`config.mk`:
```
export PLATFORM = asap7
export DESIGN_NAME = player_move_ctrl_flat
export DESIGN_NICKNAME = d
export VERILOG_FILES = /design/src/rtl/player_move_ctrl_if.sv /design/src/rtl/player_move_ctrl.sv /design/src/flat_wrapper.sv
export SDC_FILE = /design/constraint.sdc
export NUM_CORES = 1
export LEC_CHECK = 0
export BUFFER_PORTS_ARGS = -buffer_cell BUFx2_ASAP7_75t_R
export CAP_MARGIN = 25
export CORE_MARGIN = 1.2
export CORE_UTILIZATION = 57
export CORNER = BC
export DETAILED_ROUTE_END_ITERATION = 10
export PLACE_DENSITY_LB_ADDON = 0.12
export REMOVE_ABC_BUFFERS = 1
export SYNTH_ARGS = -nofsm -noshare
export SYNTH_HDL_FRONTEND = slang
export SYNTH_SLANG_ARGS = --single-unit
```
`constraint.sdc`:
```
# times in ps, capacitances in fF
create_clock -name clk -period 230 [get_ports clk]
set_input_delay 23 -clock clk [delete_from_list [all_inputs] [get_ports clk]]
set_output_delay 23 -clock clk [all_outputs]
set_load 10 [all_outputs]
```
`src/rtl/player_move_ctrl_if.sv`:
```
// Move-request handshake between the game logic (master) and the player
// movement sequencer (slave).
interface player_move_ctrl_if;
    logic       move_valid;
    logic [2:0] move_steps;
    logic       move_ready;

    modport master (
        output move_valid,
        output move_steps,
        input  move_ready
    );

    modport slave (
        input  move_valid,
        input  move_steps,
        output move_ready
    );
endinterface

```
`src/rtl/player_move_ctrl.sv`:
```
// Player sprite movement sequencer: accepts dice-roll moves and walks the
// sprite tile by tile with a frame-paced hop, updating position only on frame ticks.
module player_move_ctrl #(
    parameter int BASE_X       = 16,
    parameter int BASE_Y       = 124,
    parameter int TILE_W       = 32,
    parameter int NUM_TILES    = 16,
    parameter int SPEED        = 2,
    parameter int PAUSE_FRAMES = 4
) (
    input  logic                         clk,
    input  logic                         reset,
    input  logic                         frame_tick,
    player_move_ctrl_if.slave            move_if,
    output logic [9:0]                   player_x,
    output logic [9:0]                   player_y,
    output logic [$clog2(NUM_TILES)-1:0] tile_idx,
    output logic                         busy,
    output logic                         move_done,
    output logic                         lap
);
    localparam int STEP_FRAMES = TILE_W / SPEED;
    localparam int HALF        = STEP_FRAMES / 2;
    localparam int TW          = $clog2(NUM_TILES);
    localparam int KW          = $clog2(STEP_FRAMES + 1);
    localparam int PW          = $clog2(PAUSE_FRAMES + 1);

    localparam logic [KW-1:0] K_LAST    = KW'(STEP_FRAMES - 1);
    localparam logic [KW-1:0] K_HALF    = KW'(HALF);
    localparam logic [PW-1:0] P_LAST    = PW'(PAUSE_FRAMES - 1);
    localparam logic [TW-1:0] TILE_LAST = TW'(NUM_TILES - 1);

    // Parameter sanity checks at elaboration time.
    if (TILE_W % (2 * SPEED) != 0) begin : g_bad_pitch
        $error("TILE_W must be a multiple of 2*SPEED");
    end
    if (PAUSE_FRAMES < 1) begin : g_bad_pause
        $error("PAUSE_FRAMES must be at least 1");
    end
    if (NUM_TILES < 2) begin : g_bad_tiles
        $error("NUM_TILES must be at least 2");
    end
    if (BASE_X + TILE_W * (NUM_TILES - 1) >= 640) begin : g_bad_x
        $error("player_x would leave the 640-pixel screen");
    end
    if (BASE_Y < HALF) begin : g_bad_y
        $error("hop peak would drive player_y negative");
    end

    typedef enum logic [1:0] {IDLE, HOP, LAND} state_t;

    state_t        state_reg, state_next;
    logic [KW-1:0] k_reg, k_next;
    logic [2:0]    steps_left_reg, steps_left_next;
    logic [PW-1:0] land_reg, land_next;
    logic [9:0]    x_reg, x_next;
    logic [9:0]    y_reg, y_next;
    logic [TW-1:0] tile_reg, tile_next;
    logic          busy_reg, busy_next;
    logic          ready_reg, ready_next;
    logic          done_reg, done_next;
    logic          lap_reg, lap_next;

    logic          accept;
    logic [2:0]    steps_sat;
    logic          step_end;
    logic          land_end;
    logic          wrap_step;
    logic [KW-1:0] k_inc;
    logic [9:0]    hop_px;

    assign accept    = ready_reg && move_if.move_valid;
    assign steps_sat = (move_if.move_steps == 3'd7) ? 3'd6 : move_if.move_steps;
    assign step_end  = frame_tick && (k_reg == K_LAST);
    assign land_end  = frame_tick && (land_reg == P_LAST);
    assign wrap_step = (tile_reg == TILE_LAST);
    assign k_inc     = k_reg + KW'(1);
    // Triangular hop profile: rises one pixel per frame, then falls back.
    assign hop_px    = (k_inc <= K_HALF) ? 10'(k_inc) : 10'(STEP_FRAMES) - 10'(k_inc);

    always_ff @(posedge clk or posedge reset) begin
        if (reset) begin
            state_reg      <= IDLE;
            k_reg          <= '0;
            steps_left_reg <= '0;
            land_reg       <= '0;
            x_reg          <= 10'(BASE_X);
            y_reg          <= 10'(BASE_Y);
            tile_reg       <= '0;
            busy_reg       <= 1'b0;
            ready_reg      <= 1'b1;
            done_reg       <= 1'b0;
            lap_reg        <= 1'b0;
        end else begin
            state_reg      <= state_next;
            k_reg          <= k_next;
            steps_left_reg <= steps_left_next;
            land_reg       <= land_next;
            x_reg          <= x_next;
            y_reg          <= y_next;
            tile_reg       <= tile_next;
            busy_reg       <= busy_next;
            ready_reg      <= ready_next;
            done_reg       <= done_next;
            lap_reg        <= lap_next;
        end
    end

    always_comb begin
        state_next = state_reg;
        case (state_reg)
            IDLE: if (accept && steps_sat != 3'd0) state_next = HOP;
            HOP:  if (step_end && steps_left_reg == 3'd1) state_next = LAND;
            LAND: if (land_end) state_next = IDLE;
            default: state_next = IDLE;
        endcase
    end

    always_comb begin
        k_next          = k_reg;
        steps_left_next = steps_left_reg;
        land_next       = land_reg;
        x_next          = x_reg;
        y_next          = y_reg;
        tile_next       = tile_reg;
        done_next       = 1'b0;
        lap_next        = 1'b0;
        busy_next       = (state_next != IDLE);
        ready_next      = (state_next == IDLE);
        case (state_reg)
            IDLE: begin
                if (accept) begin
                    if (steps_sat == 3'd0) begin
                        done_next = 1'b1;
                    end else begin
                        steps_left_next = steps_sat;
                        k_next          = '0;
                        land_next       = '0;
                    end
                end
            end
            HOP: begin
                if (step_end) begin
                    k_next          = '0;
                    y_next          = 10'(BASE_Y);
                    steps_left_next = steps_left_reg - 3'd1;
                    land_next       = '0;
                    if (wrap_step) begin
                        tile_next = '0;
                        x_next    = 10'(BASE_X);
                        lap_next  = 1'b1;
                    end else begin
                        tile_next = tile_reg + TW'(1);
                        x_next    = x_reg + 10'(SPEED);
                    end
                end else if (frame_tick) begin
                    k_next = k_inc;
                    y_next = 10'(BASE_Y) - hop_px;
                    // The wrap hop stays in place; x snaps back to tile 0 on landing.
                    if (!wrap_step) x_next = x_reg + 10'(SPEED);
                end
            end
            LAND: begin
                if (land_end) begin
                    land_next = '0;
                    done_next = 1'b1;
                end else if (frame_tick) begin
                    land_next = land_reg + PW'(1);
                end
            end
            default: ;
        endcase
    end

    assign player_x           = x_reg;
    assign player_y           = y_reg;
    assign tile_idx           = tile_reg;
    assign busy               = busy_reg;
    assign move_done          = done_reg;
    assign lap                = lap_reg;
    assign move_if.move_ready = ready_reg;
endmodule

```
`src/flat_wrapper.sv`:
```
// flat-port wrapper written by rule: the top's interface ports become plain ports
module player_move_ctrl_flat 
#(
    parameter int BASE_X       = 16,
    parameter int BASE_Y       = 124,
    parameter int TILE_W       = 32,
    parameter int NUM_TILES    = 16,
    parameter int SPEED        = 2,
    parameter int PAUSE_FRAMES = 4
)
  (clk, reset, frame_tick, player_x, player_y, tile_idx, busy, move_done, lap, move_if_move_valid, move_if_move_steps, move_if_move_ready);
  player_move_ctrl_if move_if_i ();
  input  logic clk;
  input  logic reset;
  input  logic frame_tick;
  output logic [9:0] player_x;
  output logic [9:0] player_y;
  output logic [$clog2(NUM_TILES)-1:0] tile_idx;
  output logic busy;
  output logic move_done;
  output logic lap;
  input wire logic [$bits(move_if_i.move_valid)-1:0] move_if_move_valid;
  input wire logic [$bits(move_if_i.move_steps)-1:0] move_if_move_steps;
  output wire logic [$bits(move_if_i.move_ready)-1:0] move_if_move_ready;
  assign move_if_i.move_valid = move_if_move_valid;
  assign move_if_i.move_steps = move_if_move_steps;
  assign move_if_move_ready = move_if_i.move_ready;
  player_move_ctrl #(.BASE_X(BASE_X), .BASE_Y(BASE_Y), .TILE_W(TILE_W), .NUM_TILES(NUM_TILES), .SPEED(SPEED), .PAUSE_FRAMES(PAUSE_FRAMES)) u_core (.clk(clk), .reset(reset), .frame_tick(frame_tick), .move_if(move_if_i), .player_x(player_x), .player_y(player_y), .tile_idx(tile_idx), .busy(busy), .move_done(move_done), .lap(lap));
endmodule
```
`asap7_excerpts/config.mk`:
```
# Some lines of asap7/config.mk
# A value set with ?= is a default, which the design's own settings replace.
export DONT_USE_CELLS          = *x1p*_ASAP7* *xp*_ASAP7*
export DONT_USE_CELLS          += SDF* ICG*
export IO_PLACER_H             ?= M4
export IO_PLACER_V             ?= M5
export PLACE_DENSITY ?= 0.60
export MIN_ROUTING_LAYER       ?= M2
export MIN_CLK_ROUTING_LAYER   ?= M4
export MAX_ROUTING_LAYER       ?= M7
```
`asap7_excerpts/tech.lef`:
```
# Some lines of asap7/lef/asap7_tech_1x_201209.lef
LAYER M1
  TYPE ROUTING ;
  DIRECTION VERTICAL ;
  PITCH 0.036 ;
  WIDTH 0.018 ;
END M1
LAYER M2
  TYPE ROUTING ;
  DIRECTION HORIZONTAL ;
  WIDTH 0.018 ;
  PITCH 0.045 0.036 ;
END M2
LAYER M3
  TYPE ROUTING ;
  DIRECTION VERTICAL ;
  PITCH 0.036 ;
  WIDTH 0.018 ;
END M3
LAYER M4
  TYPE ROUTING ;
  DIRECTION HORIZONTAL ;
  PITCH 0.048 ;
  WIDTH 0.024 ;
END M4
LAYER M5
  TYPE ROUTING ;
  DIRECTION VERTICAL ;
  PITCH 0.048 ;
  WIDTH 0.024 ;
END M5
LAYER M6
  TYPE ROUTING ;
  DIRECTION HORIZONTAL ;
  PITCH 0.064 ;
  WIDTH 0.032 ;
END M6
LAYER M7
  TYPE ROUTING ;
  DIRECTION VERTICAL ;
  PITCH 0.064 ;
  WIDTH 0.032 ;
  TYPE ROUTING ;
  DIRECTION VERTICAL ;
END M7
# Some lines of asap7/lef/asap7sc7p5t_28_R_1x_220121a.lef
SITE asap7sc7p5t
  CLASS CORE ;
  SIZE 0.054 BY 0.270 ;
END asap7sc7p5t
```
`asap7_excerpts/setRC.tcl`:
```
# Some lines of asap7/setRC.tcl
# kohm/um and fF/um, for estimates until the routed wires are extracted.
set_layer_rc -layer M2 -resistance 4.62311E-02 -capacitance 1.84542E-01
set_layer_rc -layer M3 -resistance 3.63251E-02 -capacitance 1.53955E-01
set_layer_rc -layer M4 -resistance 2.03083E-02 -capacitance 1.89434E-01
set_layer_rc -layer M5 -resistance 1.93005E-02 -capacitance 1.71593E-01
set_layer_rc -layer M6 -resistance 1.18619E-02 -capacitance 1.76146E-01
set_layer_rc -layer M7 -resistance 1.25311E-02 -capacitance 1.47030E-01
set_wire_rc -signal -resistance 3.23151E-02 -capacitance 1.73323E-01
set_wire_rc -clock -resistance 5.13971E-02 -capacitance 1.44549E-01
```
`asap7_excerpts/cells.lib`:
```
/* Excerpt of the cell library that the flow read, with its values unchanged. It holds, for a
   selection of cell families, the type with the most instances after synthesis. It also covers part
   of the worst setup path after layout. Delay tables are given for some arcs of that path. Where
   several tables fit an arc's edges, the slowest sets its delay; tables that set no delay on this
   path are left out. All files have the units and conditions of the first. Everything else is left
   out. */
/* asap7/lib/NLDM/asap7sc7p5t_AO_RVT_FF_nldm_211120.lib.gz */
library (asap7sc7p5t_AO_RVT_FF_nldm_211120) {
  delay_model : table_lookup;
  capacitive_load_unit (1,ff);
  leakage_power_unit : "1pW";
  time_unit : "1ps";
  voltage_unit : "1V";
  input_threshold_pct_fall : 50;
  input_threshold_pct_rise : 50;
  nom_temperature : 0;
  nom_voltage : 0.77;
  output_threshold_pct_fall : 50;
  output_threshold_pct_rise : 50;
  slew_lower_threshold_pct_fall : 10;
  slew_lower_threshold_pct_rise : 10;
  slew_upper_threshold_pct_fall : 90;
  slew_upper_threshold_pct_rise : 90;
  operating_conditions (PVT_0P77V_0C) {
    process : 1;
    temperature : 0;
    voltage : 0.77;
  }
  lu_table_template (delay_template_7x7_x1) {
    variable_1 : input_net_transition;
    variable_2 : total_output_net_capacitance;
  }
  cell (AO21x1_ASAP7_75t_R) {
    area : 0.08748;
    leakage_power () {
      value : 82.0151;
    }
    pin (Y) {
      direction : output;
      function : "(A1 * A2) + (B)";
      max_capacitance : 46.08;
    }
    pin (A1) {
      direction : input;
      capacitance : 0.620008;
    }
    pin (A2) {
      direction : input;
      capacitance : 0.634173;
    }
    pin (B) {
      direction : input;
      capacitance : 0.634463;
    }
  }
  cell (AO32x1_ASAP7_75t_R) {
    area : 0.11664;
    pin (Y) {
      direction : output;
      function : "(A1 * A2 * A3) + (B1 * B2)";
      max_capacitance : 46.08;
      timing () {
        related_pin : "B2";
        timing_sense : positive_unate;
        timing_type : combinational;
        when : "(A1 * A2 * !A3 * B1)";
        cell_fall (delay_template_7x7_x1) {
          index_1 ("5, 10, 20, 40, 80, 160, 320");
          index_2 ("0.72, 1.44, 2.88, 5.76, 11.52, 23.04, 46.08");
          values ( \
            "20.9491, 23.4262, 27.5459, 34.786, 48.3803, 75.12, 128.402", \
            "22.3644, 24.8512, 28.9608, 36.2063, 49.8099, 76.5502, 129.833", \
            "25.5046, 27.9711, 32.1009, 39.3443, 52.9414, 79.6802, 132.964", \
            "31.3721, 33.835, 38.1096, 45.3074, 59.019, 85.7427, 139.036", \
            "39.7385, 42.3619, 46.6577, 54.0337, 67.7743, 94.5449, 147.815", \
            "51.5792, 54.4751, 58.9684, 66.4794, 79.9093, 106.959, 160.443", \
            "68.613, 71.9, 76.836, 84.6859, 98.4374, 125.059, 178.413" \
          );
        }
      }
    }
    pin (A1) {
      direction : input;
      capacitance : 0.555933;
    }
    pin (A2) {
      direction : input;
      capacitance : 0.469737;
    }
    pin (A3) {
      direction : input;
      capacitance : 0.517448;
    }
    pin (B1) {
      direction : input;
      capacitance : 0.485909;
    }
    pin (B2) {
      direction : input;
      capacitance : 0.443089;
    }
  }
}
/* asap7/lib/NLDM/asap7sc7p5t_INVBUF_RVT_FF_nldm_220122.lib.gz */
library (asap7sc7p5t_INVBUF_RVT_FF_nldm_211120) {
  cell (INVx1_ASAP7_75t_R) {
    area : 0.04374;
    leakage_power () {
      value : 32.6162;
    }
    pin (Y) {
      direction : output;
      function : "!A";
      max_capacitance : 46.08;
    }
    pin (A) {
      direction : input;
      capacitance : 0.683716;
    }
  }
}
/* asap7/lib/NLDM/asap7sc7p5t_SIMPLE_RVT_FF_nldm_211120.lib.gz */
library (asap7sc7p5t_SIMPLE_RVT_FF_nldm_250407) {
  lu_table_template (delay_template_7x7) {
    variable_1 : input_net_transition;
    variable_2 : total_output_net_capacitance;
  }
  cell (AND3x1_ASAP7_75t_R) {
    area : 0.08748;
    cell_leakage_power : 64.4823;
    leakage_power () {
      value : 64.4823;
    }
    pin (Y) {
      direction : output;
      function : "(A * B * C)";
      max_capacitance : 46.08;
    }
    pin (A) {
      direction : input;
      capacitance : 0.653322;
    }
    pin (B) {
      direction : input;
      capacitance : 0.612447;
    }
    pin (C) {
      direction : input;
      capacitance : 0.645417;
    }
  }
  cell (OR4x1_ASAP7_75t_R) {
    area : 0.10206;
    pin (Y) {
      direction : output;
      function : "(A) + (B) + (C) + (D)";
      max_capacitance : 46.08;
      timing () {
        related_pin : "C";
        timing_sense : positive_unate;
        timing_type : combinational;
        cell_rise (delay_template_7x7) {
          index_1 ("5, 10, 20, 40, 80, 160, 320");
          index_2 ("0.72, 1.44, 2.88, 5.76, 11.52, 23.04, 46.08");
          values ( \
            "10.9879, 13.1078, 17.0445, 24.6965, 39.8427, 70.0363, 130.385", \
            "12.515, 14.6227, 18.5726, 26.2278, 41.3749, 71.5729, 131.932", \
            "14.8833, 17.0185, 20.979, 28.6452, 43.8054, 74.0095, 134.346", \
            "17.965, 20.0862, 24.0636, 31.7803, 46.9655, 77.1771, 137.526", \
            "21.7093, 23.9018, 27.8973, 35.5487, 50.7647, 81.0845, 141.43", \
            "25.719, 28.1008, 32.1372, 39.7838, 54.9686, 85.2536, 145.699", \
            "28.9351, 31.6474, 35.9681, 43.6868, 58.889, 89.1956, 149.684" \
          );
        }
      }
    }
    pin (A) {
      direction : input;
      capacitance : 0.65693;
    }
    pin (B) {
      direction : input;
      capacitance : 0.613645;
    }
    pin (C) {
      direction : input;
      capacitance : 0.612334;
    }
    pin (D) {
      direction : input;
      capacitance : 0.630443;
    }
  }
}
/* asap7/lib/NLDM/asap7sc7p5t_SEQ_RVT_FF_nldm_220123.lib */
library (asap7sc7p5t_SEQ_RVT_FF_nldm_220123) {
  cell (DFFASRHQNx1_ASAP7_75t_R) {
    area : 0.37908;
    leakage_power () {
      value : 190.671;
    }
    pin (QN) {
      direction : output;
      function : "IQN";
      max_capacitance : 46.08;
    }
    pin (CLK) {
      direction : input;
      capacitance : 0.503152;
    }
    pin (D) {
      direction : input;
      capacitance : 0.623429;
    }
    pin (RESETN) {
      direction : input;
      capacitance : 0.802909;
    }
    pin (SETN) {
      direction : input;
      capacitance : 1.16446;
    }
    ff (IQN,IQNN) {
      clear : "!SETN";
      clocked_on : "CLK";
      next_state : "!D";
      preset : "!RESETN";
    }
  }
}
```
# Cells and area after synthesis, for the excerpt's cell types
# cell n area_um2
set synth_cells_by_type {}
lappend synth_cells_by_type {INVx1 40 1.750}
lappend synth_cells_by_type {DFFASRHQNx1 36 13.647}
lappend synth_cells_by_type {AO21x1 21 1.837}
lappend synth_cells_by_type {AND3x1 11 0.962}
lappend synth_cells_by_type {OR4x1 7 0.714}
lappend synth_cells_by_type {AO32x1 2 0.233}
lappend synth_cells_by_type {{types not in the excerpt (34)} 103 11.154}
lappend synth_cells_by_type {{all cells} 220 30.297}

# Slew, load and delay along the final worst setup path
# Loads are pin plus wire capacitance. Wire resistance can move a delay away from a plain table lookup.
dict set report layout_path_start {
  path_type {reg-to-reg}
  launch_clk_at_ps 36.8
}
# cell arc edge_in_out wire_delay_in_ps input_slew_ps fanout load_fF arc_delay_ps
set layout_path_arcs {}
lappend layout_path_arcs {DFFASRHQNx1 {CLK to QN} {rise to fall} 0.0 22.8 5 4.22 56.0}
lappend layout_path_arcs {OR4x2 {B to Y} {fall to fall} 0.2 34.8 4 3.82 41.0}
lappend layout_path_arcs {AO32x1 {B2 to Y} {fall to fall} 0.5 19.3 3 4.09 34.8}
lappend layout_path_arcs {NAND2x2 {B to Y} {fall to rise} 0.3 25.6 7 6.42 19.5}
lappend layout_path_arcs {OR4x1 {C to Y} {rise to rise} 0.7 30.2 1 0.65 16.3}
lappend layout_path_arcs {AND3x1 {B to Y} {rise to rise} 0.0 7.2 1 0.85 17.6}
dict set report layout_capture {
  arrival_ps 223.7
  t_required_ps 254.9
  slack_ps 31.2
}

==> flow_results.xml <==
<?xml version="1.0" encoding="UTF-8"?>
<metrics>
  <group name="run_status">
    <metric name="outcome" unit="">finished, final reports clean</metric>
  </group>
  <group name="synth">
    <metric name="syn-instance-count" unit="">220</metric>
    <metric name="yosys.area_share.xor_xnor" unit="">0.0380</metric>
    <metric name="synth-main-ff-cell" unit="">DFFASRHQNx1</metric>
    <metric name="synth_seq_area_share" unit="">0.450</metric>
    <metric name="ys_types" unit="">40</metric>
    <metric name="synth_fa_ha_area_frac" unit="">0</metric>
    <metric name="main_combinational_cell_family_by_area_after_synthesis" unit="">simple AND/OR/NAND/NOR gates</metric>
    <metric name="synth-warning-count" unit="">1</metric>
    <metric name="proportion_of_netlist_area_held_by_the_largest_area_contributor" unit="">0.450</metric>
    <metric name="synthTopCellsByCount" unit="">INVx1, DFFASRHQNx1, AO21x1, AND3x1, OR3x1</metric>
    <metric name="synthArstFlopShare" unit="">1.00</metric>
    <metric name="syn_area_per_cell" unit="µm²">0.138</metric>
    <metric name="simple_logic_cell_fraction_of_the_synthesized_area" unit="">0.218</metric>
    <metric name="fraction_of_the_mapped_netlist_area_in_compound_gates" unit="">0.188</metric>
    <metric name="netlist_top_cells_area" unit="">DFFASRHQNx1, AO21x1, INVx1</metric>
    <metric name="synth.largest_area_cell" unit="">DFFASRHQNx1</metric>
    <metric name="synth-seq-cells" unit="">36</metric>
    <metric name="mappedNetlistArea" unit="µm²">30.3</metric>
    <metric name="synthMostInstantiatedCell" unit="">INVx1</metric>
  </group>
  <group name="clock_tree">
    <metric name="cts_sinks" unit="">36</metric>
    <metric name="cts_inserted_buffers" unit="">5</metric>
    <metric name="path_clk_slew" unit="ps">23</metric>
    <metric name="clkLatencyLatePin" unit="ps">38</metric>
    <metric name="cts_htree_levels" unit="">2</metric>
    <metric name="cts_tree" unit="">done</metric>
    <metric name="post_cts_hold_buffer_count" unit="">0</metric>
    <metric name="cts-resized-gates" unit="">0</metric>
    <metric name="cts_max_path_buffers" unit="">2</metric>
    <metric name="cts-root-buf" unit="">BUFx2</metric>
    <metric name="post-cts-setup-buffer-count" unit="">0</metric>
  </group>
  <group name="floorplanning">
    <metric name="x_dimension_of_the_die" unit="µm">9.69</metric>
    <metric name="floorplan.die_area" unit="µm²">93.9</metric>
    <metric name="floorplan.core_area" unit="µm²">50.8</metric>
    <metric name="die_height" unit="µm">9.69</metric>
    <metric name="floorplan.initialDensity" unit="">0.596</metric>
    <metric name="ioPinCount" unit="">35</metric>
    <metric name="row_count" unit="">26</metric>
  </group>
  <group name="power_and_ir_drop">
    <metric name="peakVddDrop" unit="µV">5560</metric>
    <metric name="p_leak" unit="µW">0.0180</metric>
    <metric name="seq_power_share" unit="">0.335</metric>
    <metric name="power.switching_fraction" unit="">0.465</metric>
    <metric name="p_switching" unit="µW">523</metric>
    <metric name="power_frac_clock" unit="">0.124</metric>
    <metric name="intPower" unit="µW">602</metric>
    <metric name="power.density_cell_area" unit="nW/µm²">31500</metric>
    <metric name="power.total" unit="µW">1120</metric>
    <metric name="power.combinational.fraction" unit="">0.541</metric>
  </group>
  <group name="timing">
    <metric name="final.min_clock_period" unit="ps">199</metric>
    <metric name="timing.final.crit_share" unit="">0.864</metric>
    <metric name="timing.final.max_slew_violations" unit="">0</metric>
    <metric name="setup_tns" unit="ps">0</metric>
    <metric name="fin_worst_skew" unit="ps">2.96</metric>
    <metric name="max_clock_freq" unit="GHz">5.03</metric>
    <metric name="timing.max_slew.rel_slack" unit="">0.697</metric>
    <metric name="finalSetupViolations" unit="">0</metric>
    <metric name="finalHoldViolations" unit="">0</metric>
    <metric name="tightest_pin_transition" unit="ps">97.0</metric>
    <metric name="rsz0062_at_grt" unit="">no</metric>
  </group>
  <group name="finish">
    <metric name="layout.filler_cells" unit="">284</metric>
    <metric name="antennaDiodeCount" unit="">0</metric>
    <metric name="largest_register_ffs" unit="">9</metric>
    <metric name="syn_to_final_growth" unit="%">18.0</metric>
    <metric name="final_layout_size_suffix_gt1_frac" unit="">0.283</metric>
    <metric name="final_util" unit="">0.704</metric>
    <metric name="final_net_count" unit="">297</metric>
  </group>
  <group name="placed_design">
    <metric name="dpl.hpwl" unit="µm">404</metric>
    <metric name="routabilityCongestion" unit="">0.571</metric>
    <metric name="io_buffer_count" unit="">31</metric>
  </group>
  <group name="routing">
    <metric name="via_total_after_detailed_routing" unit="">2112</metric>
    <metric name="avgViaCountPerCell" unit="">6.18</metric>
    <metric name="drc" unit="">0</metric>
    <metric name="antenna_violating_nets_post_route" unit="">0</metric>
    <metric name="detailedRoute.firstPassIterationCount" unit="">3</metric>
    <metric name="drt-total-wl" unit="µm">521</metric>
    <metric name="first_iter_violations" unit="">39</metric>
    <metric name="wl_per_cell" unit="µm">1.52</metric>
  </group>
  <group name="global_routing">
    <metric name="first_global_vias" unit="">1928</metric>
    <metric name="global_route_wire_length_before_repair" unit="µm">869</metric>
    <metric name="largest_net_degree_at_the_start_of_global_routing" unit="">15</metric>
    <metric name="grt_remaining_overflow" unit="">0</metric>
    <metric name="globalRouteTotalUtil" unit="">0.0687</metric>
  </group>
  <group name="critical_path">
    <metric name="critical_path.max_fanout" unit="">7</metric>
    <metric name="worst_setup_path_start_kind" unit="">flop</metric>
    <metric name="timing.critical_path.arrival" unit="ps">224</metric>
    <metric name="criticalPathCategory" unit="">reg2reg</metric>
    <metric name="critPathCaptureType" unit="">flop</metric>
    <metric name="ff2ff_path_depth" unit="">5</metric>
    <metric name="cp.required" unit="ps">255</metric>
  </group>
  <group name="flow_run">
    <metric name="timing.max_cap.violations" unit="">0</metric>
  </group>
  <group name="hold_path">
    <metric name="hold_class" unit="">in2async</metric>
  </group>
</metrics>
-- through the flow --
stage,std cells,hold slack (ps),setup WS (ps),instance area (µm²)
after CTS,342,2.29,31.2,35.8
after floorplan,244,34.2,38.8,30.6
after global routing,342,2.49,26.8,35.8
after global placement,335,38.1,38.5,35.1
after detailed placement,335,38.2,34.9,35.1
final,342,2.77,31.2,35.8
-- power by group through the flow --
stage,combinational [µW],clock [µW],sequential (µW)
2_1_floorplan,487,0,392
3_3_place_gp,606,0,382
3_5_place_dp,610,0,383
4_1_cts,611,141,376
5_1_grt,632,146,382
6_report,609,139,377
-- cells in the final DEF (no fill, tap or decap), drive strengths merged --
master	count
AND2	9
AND3	11
AND4	5
AND5	1
AO21	22
AO22	2
AO221	2
AO32	2
AOI21	3
AOI211	1
AOI22	1
BUF	46
DFFASRHQN	36
INV	41
NAND2	8
NOR2	7
NOR3	2
OA21	8
OA211	2
OAI21	8
OAI22	2
OR2	5
OR3	10
OR4	9
OR5	1
TIEHI	36
TIELO	3
XNOR2	7
-- kinds of logic (layout without fill, tap and decap cells) --
kind of cell              Yosys count  after routing
AOI/OAI and AO/OA                  53             53
xor gates and xnor gates            7              7
buffers and inverters              54             87
DFF                                36             36
other                               2             39
and+or+nand+nor                    68             68
-- worst max-delay path, cell delays in order, from the launching register on --
cell,delay [ps]
DFFASRHQNx1,56
OR4x2,41
AO32x1,35
NAND2x2,20
OR4x1,16
AND3x1,18
-- routing by layer --
layer	share of wire	GRT usage	wire length, µm	up-vias
M6	0	0	0	0
M5	0.031	0.0235	16	0
M4	0.081	0.0239	42	24
M7	0	0	0	-
M2	0.39	0.155	204	1138
M1	-	-	-	825
M3	0.49	0.134	257	125
-- cell type report --
class | count | area, µm² | share of cell area
Multi-Input combinational cell | 128 | 13.4 | 0.376
Tie cell | 39 | 1.71 | 0.0477
Sequential cell | 36 | 13.6 | 0.382
Timing Repair Buffer | 39 | 2.96 | 0.0828
Tap cell | 52 | 1.52 | 0.0424
Clock buffer | 7 | 0.671 | 0.0188
Inverter | 41 | 1.81 | 0.0506
-- final timing paths --
check	slack [ps]	endpoint	start
min in group clk	12	u_core.steps_left_reg[1]$_DFFE_PP0P_	move_if_move_steps[1]
hold / removal	3	u_core.player_x[8]$_DFFE_PP0P_	reset
setup / recovery	31	u_core.player_x[7]$_DFFE_PP0P_	u_core.tile_idx[1]$_DFFE_PP0P_
hold reg to reg	38	u_core.player_y[7]$_DFFE_PP0P_	u_core.player_y[7]$_DFFE_PP0P_
setup reg to reg	31	u_core.player_x[7]$_DFFE_PP0P_	u_core.tile_idx[1]$_DFFE_PP0P_
max in group asynchronous	167	u_core.k_reg[2]$_DFFE_PP0P_	reset
(Power assumes the default switching activity.)
